## src/rtl/pipe_pkg.sv

```systemverilog
// pipe_pkg: shared definitions for the EX-side of the five-stage pipeline.
//   - ALU operation codes driven onto the ALU's 4-bit operation input
//   - ALU-op encodings produced by the main decoder
//   - R-type funct constants
//   - ID/EX latch layout and small decode/hazard helpers
package pipe_pkg;

  localparam int XLEN = 32;
  localparam int RIDX = 5;

  typedef enum logic [3:0] {
    OP_AND = 4'b0000,
    OP_OR  = 4'b0001,
    OP_ADD = 4'b0010,
    OP_SUB = 4'b0110,
    OP_SLT = 4'b0111,
    OP_NOP = 4'b1111   // ALU drives 0
  } alu_opc_e;

  typedef enum logic [1:0] {
    ALUOP_ADD   = 2'b00,
    ALUOP_SUB   = 2'b01,
    ALUOP_FUNCT = 2'b10,
    ALUOP_RSVD  = 2'b11
  } alu_op_e;

  localparam logic [5:0] FN_ADD = 6'b100000;
  localparam logic [5:0] FN_SUB = 6'b100010;
  localparam logic [5:0] FN_AND = 6'b100100;
  localparam logic [5:0] FN_OR  = 6'b100101;
  localparam logic [5:0] FN_SLT = 6'b101010;

  // ID/EX latch contents. An all-zero value is both the reset state and a bubble.
  typedef struct packed {
    logic            valid;
    logic [RIDX-1:0] rs;
    logic [RIDX-1:0] rt;
    logic [XLEN-1:0] rs_data;
    logic [XLEN-1:0] rt_data;
    logic [XLEN-1:0] imm;
    logic            alu_src;
    alu_opc_e        op;
    logic [RIDX-1:0] dest;
    logic            reg_write;
    logic            mem_read;
    logic            mem_write;
    logic            branch;
  } idex_t;

  function automatic alu_opc_e decode_op(input logic [1:0] alu_op, input logic [5:0] funct);
    alu_opc_e r;
    r = OP_NOP;
    case (alu_op)
      ALUOP_ADD:   r = OP_ADD;
      ALUOP_SUB:   r = OP_SUB;
      ALUOP_FUNCT: begin
        case (funct)
          FN_ADD:  r = OP_ADD;
          FN_SUB:  r = OP_SUB;
          FN_AND:  r = OP_AND;
          FN_OR:   r = OP_OR;
          FN_SLT:  r = OP_SLT;
          default: r = OP_NOP;
        endcase
      end
      default:     r = OP_NOP;
    endcase
    return r;
  endfunction

  // True when a producer (we, dst) feeds a source the ID instruction actually reads.
  // rt only counts when it is a real operand (register B) or the store data.
  function automatic logic src_hit(input logic we, input logic [RIDX-1:0] dst,
                                   input logic [RIDX-1:0] rs, input logic [RIDX-1:0] rt,
                                   input logic uses_rt);
    return we && (dst != '0) && ((dst == rs) || (uses_rt && (dst == rt)));
  endfunction

endpackage

```

## src/rtl/id_ex_issue_forward.sv

```systemverilog
// ex_forward_unit: resolves one EX source operand against the EX/MEM and MEM/WB
// producers. EX/MEM is younger and therefore wins; register 0 is never forwarded.
// Ports:
//   src_idx, reg_data            - latched source index and register-file value
//   exmem_reg_write/rd/result    - EX/MEM producer
//   memwb_reg_write/rd/data      - MEM/WB producer
//   fwd_data                     - resolved operand
module ex_forward_unit
  import pipe_pkg::*;
(
  input  logic [RIDX-1:0] src_idx,
  input  logic [XLEN-1:0] reg_data,
  input  logic            exmem_reg_write,
  input  logic [RIDX-1:0] exmem_rd,
  input  logic [XLEN-1:0] exmem_result,
  input  logic            memwb_reg_write,
  input  logic [RIDX-1:0] memwb_rd,
  input  logic [XLEN-1:0] memwb_data,
  output logic [XLEN-1:0] fwd_data
);

  logic exmem_hit, memwb_hit;

  always_comb begin
    exmem_hit = exmem_reg_write && (exmem_rd != '0) && (exmem_rd == src_idx);
    memwb_hit = memwb_reg_write && (memwb_rd != '0) && (memwb_rd == src_idx);
    fwd_data  = reg_data;
    if (exmem_hit)      fwd_data = exmem_result;
    else if (memwb_hit) fwd_data = memwb_data;
  end

endmodule

```

## src/rtl/id_ex_issue.sv

```systemverilog
// id_ex_issue: operand-issue stage in front of the 32-bit ALU.
//   - ID/EX latch with registered ALU operation decode
//   - RAW resolution: forwarding from EX/MEM and MEM/WB plus load-use stall,
//     or, without forwarding, a stall until the producer has left MEM/WB
// Build option: ID_EX_FORWARDING_EN
//   defined   - forwarding muxes present, only load-use stalls (one bubble)
//   undefined - operands straight from latched register data, stall on any
//               in-flight producer in ID/EX, EX/MEM or MEM/WB
// Ports:
//   clk, reset (sync, active high)
//   id_*            - decoded instruction from ID
//   exmem_*, memwb_* - producers for forwarding / hazard detection
//   flush           - squash the instruction entering ID/EX
//   id_stall        - hold PC and IF/ID
//   alu_a/b/operation, ex_* - EX stage operands and control
module id_ex_issue
  import pipe_pkg::*;
(
  input  logic        clk,
  input  logic        reset,
  input  logic        id_valid,
  input  logic [4:0]  id_rs,
  input  logic [4:0]  id_rt,
  input  logic [4:0]  id_rd,
  input  logic [31:0] id_rs_data,
  input  logic [31:0] id_rt_data,
  input  logic [31:0] id_imm,
  input  logic        id_alu_src,
  input  logic [1:0]  id_alu_op,
  input  logic [5:0]  id_funct,
  input  logic        id_reg_dst,
  input  logic        id_reg_write,
  input  logic        id_mem_read,
  input  logic        id_mem_write,
  input  logic        id_branch,
  input  logic        exmem_reg_write,
  input  logic [4:0]  exmem_rd,
  input  logic [31:0] exmem_result,
  input  logic        memwb_reg_write,
  input  logic [4:0]  memwb_rd,
  input  logic [31:0] memwb_data,
  input  logic        flush,
  output logic        id_stall,
  output logic [31:0] alu_a,
  output logic [31:0] alu_b,
  output logic [3:0]  alu_operation,
  output logic        ex_valid,
  output logic [4:0]  ex_dest,
  output logic [31:0] ex_store_data,
  output logic        ex_reg_write,
  output logic        ex_mem_read,
  output logic        ex_mem_write,
  output logic        ex_branch
);

  idex_t ex_q, ex_d;
  logic [XLEN-1:0] rs_val, rt_val;
  logic uses_rt, hazard;

  // ---------------- operand resolution ----------------
`ifdef ID_EX_FORWARDING_EN
  ex_forward_unit u_fwd_rs (
    .src_idx(ex_q.rs), .reg_data(ex_q.rs_data),
    .exmem_reg_write(exmem_reg_write), .exmem_rd(exmem_rd), .exmem_result(exmem_result),
    .memwb_reg_write(memwb_reg_write), .memwb_rd(memwb_rd), .memwb_data(memwb_data),
    .fwd_data(rs_val)
  );
  ex_forward_unit u_fwd_rt (
    .src_idx(ex_q.rt), .reg_data(ex_q.rt_data),
    .exmem_reg_write(exmem_reg_write), .exmem_rd(exmem_rd), .exmem_result(exmem_result),
    .memwb_reg_write(memwb_reg_write), .memwb_rd(memwb_rd), .memwb_data(memwb_data),
    .fwd_data(rt_val)
  );
`else
  assign rs_val = ex_q.rs_data;
  assign rt_val = ex_q.rt_data;
  // Forwarding-only inputs and latched indices have no reader in this build.
  logic unused_fwd;
  assign unused_fwd = ^{exmem_result, memwb_data, ex_q.rs, ex_q.rt};
`endif

  // ---------------- hazard detection ----------------
  always_comb begin
    uses_rt = !id_alu_src || id_mem_write;
`ifdef ID_EX_FORWARDING_EN
    // Only a load in EX cannot be forwarded in time.
    hazard = src_hit(ex_q.valid && ex_q.mem_read, ex_q.dest, id_rs, id_rt, uses_rt);
`else
    hazard = src_hit(ex_q.valid && ex_q.reg_write, ex_q.dest, id_rs, id_rt, uses_rt)
           | src_hit(exmem_reg_write, exmem_rd, id_rs, id_rt, uses_rt)
           | src_hit(memwb_reg_write, memwb_rd, id_rs, id_rt, uses_rt);
`endif
    id_stall = hazard && !reset;
  end

  // ---------------- ID/EX latch ----------------
  always_comb begin
    ex_d = '0;   // reset value and bubble share the all-zero encoding
    if (!reset && !flush && !hazard && id_valid) begin
      ex_d.valid     = 1'b1;
      ex_d.rs        = id_rs;
      ex_d.rt        = id_rt;
      ex_d.rs_data   = id_rs_data;
      ex_d.rt_data   = id_rt_data;
      ex_d.imm       = id_imm;
      ex_d.alu_src   = id_alu_src;
      ex_d.op        = decode_op(id_alu_op, id_funct);
      ex_d.dest      = id_reg_dst ? id_rd : id_rt;
      ex_d.reg_write = id_reg_write;
      ex_d.mem_read  = id_mem_read;
      ex_d.mem_write = id_mem_write;
      ex_d.branch    = id_branch;
    end
  end

  always_ff @(posedge clk) begin
    ex_q <= ex_d;
  end

  // ---------------- EX outputs ----------------
  assign alu_a         = rs_val;
  assign alu_b         = ex_q.alu_src ? ex_q.imm : rt_val;
  assign ex_store_data = rt_val;
  assign alu_operation = ex_q.op;
  assign ex_valid      = ex_q.valid;
  assign ex_dest       = ex_q.dest;
  assign ex_reg_write  = ex_q.valid && ex_q.reg_write;
  assign ex_mem_read   = ex_q.valid && ex_q.mem_read;
  assign ex_mem_write  = ex_q.valid && ex_q.mem_write;
  assign ex_branch     = ex_q.valid && ex_q.branch;

endmodule

```

## config.mk

```make
export PLATFORM = asap7
export DESIGN_NAME = id_ex_issue
export DESIGN_NICKNAME = d
export VERILOG_FILES = /design/src/rtl/pipe_pkg.sv /design/src/rtl/id_ex_issue_forward.sv /design/src/rtl/id_ex_issue.sv
export SDC_FILE = /design/constraint.sdc
export NUM_CORES = 1
export LEC_CHECK = 0
export ABC_AREA = 1
export BUFFER_PORTS_ARGS = -buffer_cell BUFx2_ASAP7_75t_R
export CAP_MARGIN = 15
export CORE_MARGIN = 0.5
export CORE_UTILIZATION = 40
export CORNER = TC
export DETAILED_ROUTE_END_ITERATION = 6
export PLACE_DENSITY = 0.76
export SYNTH_ARGS = -nofsm -noshare
export SYNTH_HDL_FRONTEND = slang
export SYNTH_SLANG_ARGS = --single-unit
```

## constraint.sdc

```tcl
# times in ps, capacitances in fF
create_clock -name clk -period 855 [get_ports clk]
set_clock_uncertainty 15 [all_clocks]
set_input_delay 85.5 -clock clk [delete_from_list [all_inputs] [get_ports clk]]
set_output_delay 85.5 -clock clk [all_outputs]
set_load 1 [all_outputs]
```

==> results.yml, run 1 <==
critical_path:
  worst_ep_required_time_ps: 755
  crit_fanout: 40
  cp-start-kind: "flip-flop"
  reg2reg_setup_slack_ps: 452
  arrival_ps: 355
  startpoint: "ex_q[13]"
  crit_type: "flip-flop to primary output"
  r2r_cells: 9
  endpoint_kind: "primary output"
  reg2reg_from: "ex_dest[4]"
finish:
  layout_common_cells: "251 x BUFx2, 185 x INVx1, 110 x DFFHQNx1"
  final_area_um2: 97.2
  fin_cells: 942
  regArea_um2: 32.4
  drive_gt1_frac: 0.467
  final_common_cell: "BUFx2"
  diodes: 0
  nNetsFinal: 1038
  num-fill-cells: 1022
  multiInputGateArea_um2: 31.9
  syn2layout_area_growth_pct: 19.6
power_and_ir_drop:
  power.density_nw_per_um2: 3130
  switching_power_uw: 84.7
  seq_power_share: 0.528
  p_int_uw: 219
  clockPowerShare: 0.304
  p_total_uw: 304
  swShare: 0.279
  power_leakage_nw: 84.0
  irDropWorstVdd_uv: 992
  p_comb_frac: 0.169
synthesis:
  synthTopCellsByArea: "DFFHQNx1 40%, NOR2x2 16%, INVx1 10%, NOR2x1 8.1%, BUFx2 7.3%"
  synth-seq-area-share: 0.398
  yosysTopAreaCell: "DFFHQNx1"
  syn_avg_cell_area_um2: 0.123
  yosysWarnings: 1
  yosysUniqueCellTypes: 27
  synth_seq_cells: 111
  synthCells: 660
  synth.top_cell.area_share: 0.398
  syn_area_um2: 81.3
  syn_nets: 865
global_route:
  grt_first_pass_wirelength_um: 2040
  grt_max_degree: 58
  grt_pass1_vias: 4766
  grt_use_total: 0.0689
  grt-ovfl-total: 0
routing:
  drt-pass1-iter-count: 3
  wl_m4_um: 199
  m3_length_um: 550
  finalWirelength_um: 1290
  wl_m2_um: 451
  antenna_left: 0
  drtIter0Drc: 82
  dr.max_layer_used: "M5"
  vias: 4785
  drc: 0
  vias_per_cell: 5.08
  avgRoutedWirePerCell_um: 1.37
timing:
  drv_slew: 0
  tightest_slew_ps: 263
  rsz0062_at_grt: "no"
  timing.hold.ws_ps: 14.9
  fmax_ghz: 2.20
  maxSlewHeadroom: 0.178
  tns_ps: 0
  setup_viol: 0
  finalHoldViolCount: 0
  timing.final.crit_share: 0.533
  finalCriticalPeriod_ps: 455
worst_hold_path:
  hp-class: "input pin to flip-flop"
  min_delay_path_depth: 3
  hold_start: "id_imm[31]"
floorplan:
  io_pins: 316
  core_um2: 199
  die_x_um: 15.3
  row_count: 52
  fp.dieArea_um2: 233
  start_util: 0.408
  die_h_um: 15.3
clocking:
  clock_path_buffers: 2
  cts_root_buffer: "BUFx4"
  cts_max_level: 3
  cts_tree: "done"
  clock-sinks: 111
  clk_latency_ps: 68
  post_cts_resized: 0
  holdBufCountCts: 0
  path_clk_slew_ps: 35
  cts_buffers: 9
  postCtsSetupBuffers: 0
placement:
  dpl-instance-area_um2: 94.3
  dp_hpwl_um: 1080
  dp_cells: 925
  numPortBuffers: 251
  place_congestion: 0.561
job:
  maxCapViolations: 0
status:
  outcome: "completed"
[flip-flops by register name, indices dropped and copies added, names as in the netlist]
signal         cells
ex_valid           1
ex_dest            5
ex_q              37
alu_operation      4
alu_a             32
ex_store_data     32
[synthesized netlist by cell type, drive strengths merged]
library cell	n
XOR2	16
OR4	1
AO21	38
NAND2	7
XNOR2	14
NOR3	3
AND2	1
NAND3	4
OA211	1
BUF	93
OR2	1
OA21	2
AND3	3
DFFHQN	111
AOI21	3
AND4	2
OR3	2
NOR2	165
INV	189
OAI21	4
[critical path, stage by stage, from the launching register on]
cell and delay, ps:
DFFHQNx2 113, BUFx3 78, NOR2x1 26, AO21x1 26, BUFx2 20
[final timing paths]
| check | endpoint |
|---|---|
| min | ex_q[45] |
| min reg2reg | ex_q[13] |
| max | alu_b[5] |
| max reg2reg | ex_store_data[0] |
[per-stage QoR]
stage,worst slack (ps),utilization
5_1_grt,385,0.488
2_1_floorplan,550,-
3_5_place_dp,463,0.473
3_3_place_gp,464,0.473
6_report,400,0.488
4_1_cts,398,0.485
[power by group through the flow]
stage	clock [mW]	combinational [mW]	sequential, mW
floorplan	0	0.0370	0.167
detailed placement	0	0.0514	0.167
global route	0.0985	0.0538	0.160
CTS	0.0948	0.0515	0.160
global placement	0	0.0510	0.167
finish	0.0923	0.0513	0.160
[cell families after synthesis]
kind of cell    synth area share
flops                      0.398
xor+xnor                  0.0612
compound gates            0.0549
buf+inv                    0.209
simple gates               0.276
[final cells by class]
class | count | share of cell area
clock buffer | 10 | 0.0139
clock inverter | 6 | 0.0114
inverter | 189 | 0.0856
multi-input combinational | 267 | 0.328
sequential | 111 | 0.333
tap | 104 | 0.0312
timing repair buffer | 255 | 0.197
[layer usage]
metal  GRT usage  vias up
M7             0        -
M4        0.0406      118
M2         0.142     2240
M1             -     2102
M3         0.128      325
M5        0.0287        0
M6             0        0
(Power assumes the default switching activity.)
==> run 2, diff against run 1 <==
==> constraint.sdc (replaced) <==
# times in ps, capacitances in fF
create_clock -name clk -period 435 [get_ports clk]
set_clock_uncertainty 15 [all_clocks]
set_input_delay 43.5 -clock clk [delete_from_list [all_inputs] [get_ports clk]]
set_output_delay 43.5 -clock clk [all_outputs]
set_load 1 [all_outputs]
==> results.yml, run 2 (synthesized netlist as in run 1, its figures left out) <==
job:
  maxCapViolations: 0
floorplan:
  die_x_um: 15.3
  fp.dieArea_um2: 233
  die_h_um: 15.3
  row_count: 52
  core_um2: 199
  start_util: 0.408
  io_pins: 316
global_route:
  grt_first_pass_wirelength_um: 2560
  grt-ovfl-total: 0
  grt_max_degree: 48
  grt_use_total: 0.0859
  grt_pass1_vias: 6099
critical_path:
  critPathSlowestCell: "DFFHQNx2"
  endpoint_kind: "primary output"
  cp-start-kind: "flip-flop"
  arrival_ps: 325
  worst_ep_required_time_ps: 377
  path_cells: "BUFx6f -> NOR2x1 -> AO21x1 -> BUFx2"
  max_stage_delay_ps: 103
  crit_fanout: 47
  crit_type: "flip-flop to primary output"
finish:
  largest_register_ffs: 37
  multiInputGateArea_um2: 31.9
  num-fill-cells: 884
  regArea_um2: 32.4
  diodes: 0
  final_util: 0.567
  regMostFlops: "ex_q"
  nNetsFinal: 1257
  drive_gt1_frac: 0.577
  layout_common_cells: "464 x BUFx2, 185 x INVx1, 110 x DFFHQNx1"
  syn2layout_area_growth_pct: 39.0
  final_common_cell: "BUFx2"
timing:
  finalCriticalPeriod_ps: 383
  tns_ps: 0
  maxSlewHeadroom: 0.555
  drv_slew: 0
  tightest_slew_ps: 142
  finalHoldViolCount: 0
  rsz0062_at_grt: "no"
  timing.final.crit_share: 0.881
  setup_viol: 0
  fmax_ghz: 2.61
clocking:
  clk_latency_ps: 69
  cts_buffers: 9
  clock_path_buffers: 2
  cts_root_buffer: "BUFx4"
  cts_max_level: 3
  post_cts_resized: 0
  path_clk_slew_ps: 35
  clock-sinks: 111
  cts_tree: "done"
power_and_ir_drop:
  p_total_uw: 632
  power.density_nw_per_um2: 5590
  irDropWorstVdd_uv: 1890
  power_leakage_nw: 98.9
routing:
  finalWirelength_um: 1630
  drc: 0
  drtIter0Drc: 71
  drt-pass1-iter-count: 3
  vias_per_cell: 5.15
  avgRoutedWirePerCell_um: 1.41
  antenna_left: 0
  vias: 5983
placement:
  dp_hpwl_um: 1120
  place_congestion: 0.558
  numPortBuffers: 251
status:
  outcome: "completed"
worst_hold_path:
  hp-class: "input pin to flip-flop"
[run 2: changes by cell type in the layout (fill, tap and decap cells not counted), sizes merged]
cell  previous run  this run
BUF            265       484
[run 2: through the flow]
stage | setup WS [ps] | cell area (um2) | std cells | hold slack, ps
3_5_place_dp | 87.7 | 95.0 | 932 | 51.8
2_1_floorplan | 153 | 81.3 | 660 | 33.7
5_1_grt | 45.1 | 113 | 1161 | 0.637
6_report | 51.6 | 113 | 1161 | 3.25
3_3_place_gp | 88.0 | 95.0 | 932 | 51.7
4_1_cts | 60.0 | 111 | 1138 | -22.8
[run 2: worst paths after layout]
path | start | endpoint | slack [ps] | cells past startpoint
worst max-delay path | ex_q[13] | alu_b[26] | 52 | 4
worst min-delay path | id_reg_dst | ex_dest[2] | 3 | 3
worst max register to register | ex_dest[4] | ex_q[43] | 78 | 8
worst min register to register | ex_q[3] | ex_q[31] | 127 | 6
[run 2: power by group]
part           leakage [nW]  internal (mW)  total (mW)  switching (mW)
registers              24.6          0.310       0.315         0.00447
clock network          2.67         0.0707       0.183           0.112
logic                  71.6         0.0725       0.134          0.0618
total                  98.9          0.454       0.632           0.178
[run 2: metal layers]
metal | up-vias | wire [um] | global-route usage
M1 | 2535 | - | -
M2 | 2940 | 523 | 0.158
M3 | 390 | 827 | 0.190
M4 | 118 | 201 | 0.0378
M5 | 0 | 81 | 0.0298
M6 | 0 | 0 | 0
M7 | - | 0 | 0
[run 2: final cells by class]
class | count | share of cell area
clock inverter | 6 | 0.00980
inverter | 189 | 0.0736
timing repair buffer | 474 | 0.309
sequential | 111 | 0.286
multi-input combinational | 267 | 0.282
clock buffer | 10 | 0.0120
tap | 104 | 0.0268
[run 2: what timing repair did]
item,CTS,global route
setup endpoints to repair,0,0
setup buffers,0,0
endpoints found under the hold margin,108,14
hold buffers,190,23
[run 2: worst max-delay path, delay by kind of cell (launching register included)]
kind | cells | cell delay (ps)
buf+inv | 2 | 72
simple gates | 1 | 27
flops | 1 | 103
compound gates | 1 | 27
==> run 3, diff against run 2 <==
--- a/config.mk
+++ b/config.mk
@@ -11,6 +11,7 @@
 export CORE_MARGIN = 0.5
 export CORE_UTILIZATION = 40
 export CORNER = TC
+export CTS_BUF_LIST = BUFx2_ASAP7_75t_R
 export DETAILED_ROUTE_END_ITERATION = 6
 export PLACE_DENSITY = 0.76
 export SYNTH_ARGS = -nofsm -noshare
==> results.yml, run 3 (synthesized netlist as in run 1, its figures left out) <==
routing:
  drt-pass1-iter-count: 4
  antenna_left: 0
  drc: 0
  finalWirelength_um: 1860
  avgRoutedWirePerCell_um: 1.45
  vias: 6566
  vias_per_cell: 5.13
  drtIter0Drc: 82
floorplan:
  start_util: 0.408
  core_um2: 199
  die_x_um: 15.3
  io_pins: 316
  row_count: 52
  fp.dieArea_um2: 233
  die_h_um: 15.3
clocking:
  post_cts_resized: 0
  postCtsSetupBuffers: 0
  clock_path_buffers: 2
  cts_max_level: 3
  holdBufCountCts: 192
  clk_latency_ps: 76
  cts_root_buffer: "BUFx2"
  cts_buffers: 9
  path_clk_slew_ps: 62
  clock-sinks: 111
  cts_tree: "done"
critical_path:
  cp-start-kind: "flip-flop"
  crit_type: "flip-flop to primary output"
  r2r_cells: 8
  critical_path_buf_inv_count: 2
  reg2reg_from: "ex_dest[4]"
  reg2reg_setup_slack_ps: 71
  max_stage_delay_ps: 108
  path_delay_family: "flip-flops"
  crit_fanout: 47
  arrival_ps: 330
  critPathSlowestCell: "DFFHQNx2"
  worst_ep_required_time_ps: 377
  path_cells: "BUFx6f -> NOR2x1 -> AO21x1 -> BUFx2"
  endpoint_kind: "primary output"
  r2r-end: "alu_a[29]"
finish:
  regArea_um2: 32.4
  diodes: 0
  layout_common_cells: "593 x BUFx2, 185 x INVx1, 110 x DFFHQNx1"
  nNetsFinal: 1377
  syn2layout_area_growth_pct: 49.0
  multiInputGateArea_um2: 31.9
  largest_register_ffs: 37
  final_common_cell: "BUFx2"
  drive_gt1_frac: 0.620
  num-fill-cells: 841
  regMostFlops: "ex_q"
placement:
  numPortBuffers: 251
  place_congestion: 0.558
  dp_hpwl_um: 1120
  dp_worst_setup_slack_ps: 87.7
timing:
  setup_ws_ps: 46.6
  maxSlewHeadroom: 0.554
  drv_slew: 0
  rsz0062_at_grt: "no"
  setup_viol: 0
  finalHoldViolCount: 0
  tns_ps: 0
  timing.final.crit_share: 0.893
  fmax_ghz: 2.57
  finalCriticalPeriod_ps: 388
  tightest_slew_ps: 143
worst_hold_path:
  min_delay_path_depth: 6
  hold_start: "id_rt_data[21]"
  hp-class: "input pin to flip-flop"
  holdPathEnd: "ex_store_data[21]"
power_and_ir_drop:
  power_leakage_nw: 106
  irDropWorstVdd_uv: 1740
  p_total_uw: 615
  power.density_nw_per_um2: 5070
job:
  maxCapViolations: 0
global_route:
  grt_pass1_vias: 5967
  grt_use_total: 0.0841
  grt_max_degree: 48
  grt-ovfl-total: 0
  grt_first_pass_wirelength_um: 2490
status:
  outcome: "completed"
run 3: cell type report:
type,count,area share
timing repair buffer,594,0.360
sequential,111,0.267
multi-input combinational,267,0.263
inverter,189,0.0687
tap,104,0.0250
clock inverter,7,0.00987
clock buffer,9,0.00541
run 3: power breakdown:
group	leakage (nW)	switching [mW]	internal, mW
sequential	24.6	0.00450	0.310
combinational	80.2	0.0674	0.0861
clock	1.60	0.113	0.0335
total	106	0.185	0.430
run 3: worst register-to-register path, delay by kind of cell, from the launching register on:
kind	cells	stage delay (ps)
AOI/OAI and AO/OA	1	19
and+or+nand+nor	5	129
DFF	1	84
buffers and inverters	1	66
xor gates and xnor gates	1	34
run 3: per-stage QoR:
step,cells,area (um2),util,hold slack [ps]
4_1_cts,1140,111,0.556,-37.1
2_1_floorplan,660,81.3,-,33.7
3_3_place_gp,932,95.0,0.477,51.7
3_5_place_dp,932,95.0,0.477,51.8
5_1_grt,1281,121,0.608,0.554
6_report,1281,121,0.608,8.43
run 3: worst max-delay path by stage:
stage / endpoint / from / cells after the start
after floorplan: alu_a[0] / ex_dest[4] / 9
after global placement: ex_store_data[13] / ex_dest[4] / 8
after detailed placement: ex_store_data[30] / ex_dest[4] / 8
after CTS: alu_b[26] / ex_q[13] / 4
after global routing: alu_b[26] / ex_q[13] / 4
final: alu_b[26] / ex_q[13] / 4
run 3: routing by layer:
metal,global-route usage,routed length (um)
M5,0.0328,98
M2,0.153,559
M3,0.184,993
M6,0,0
M7,0,0
M4,0.0376,208
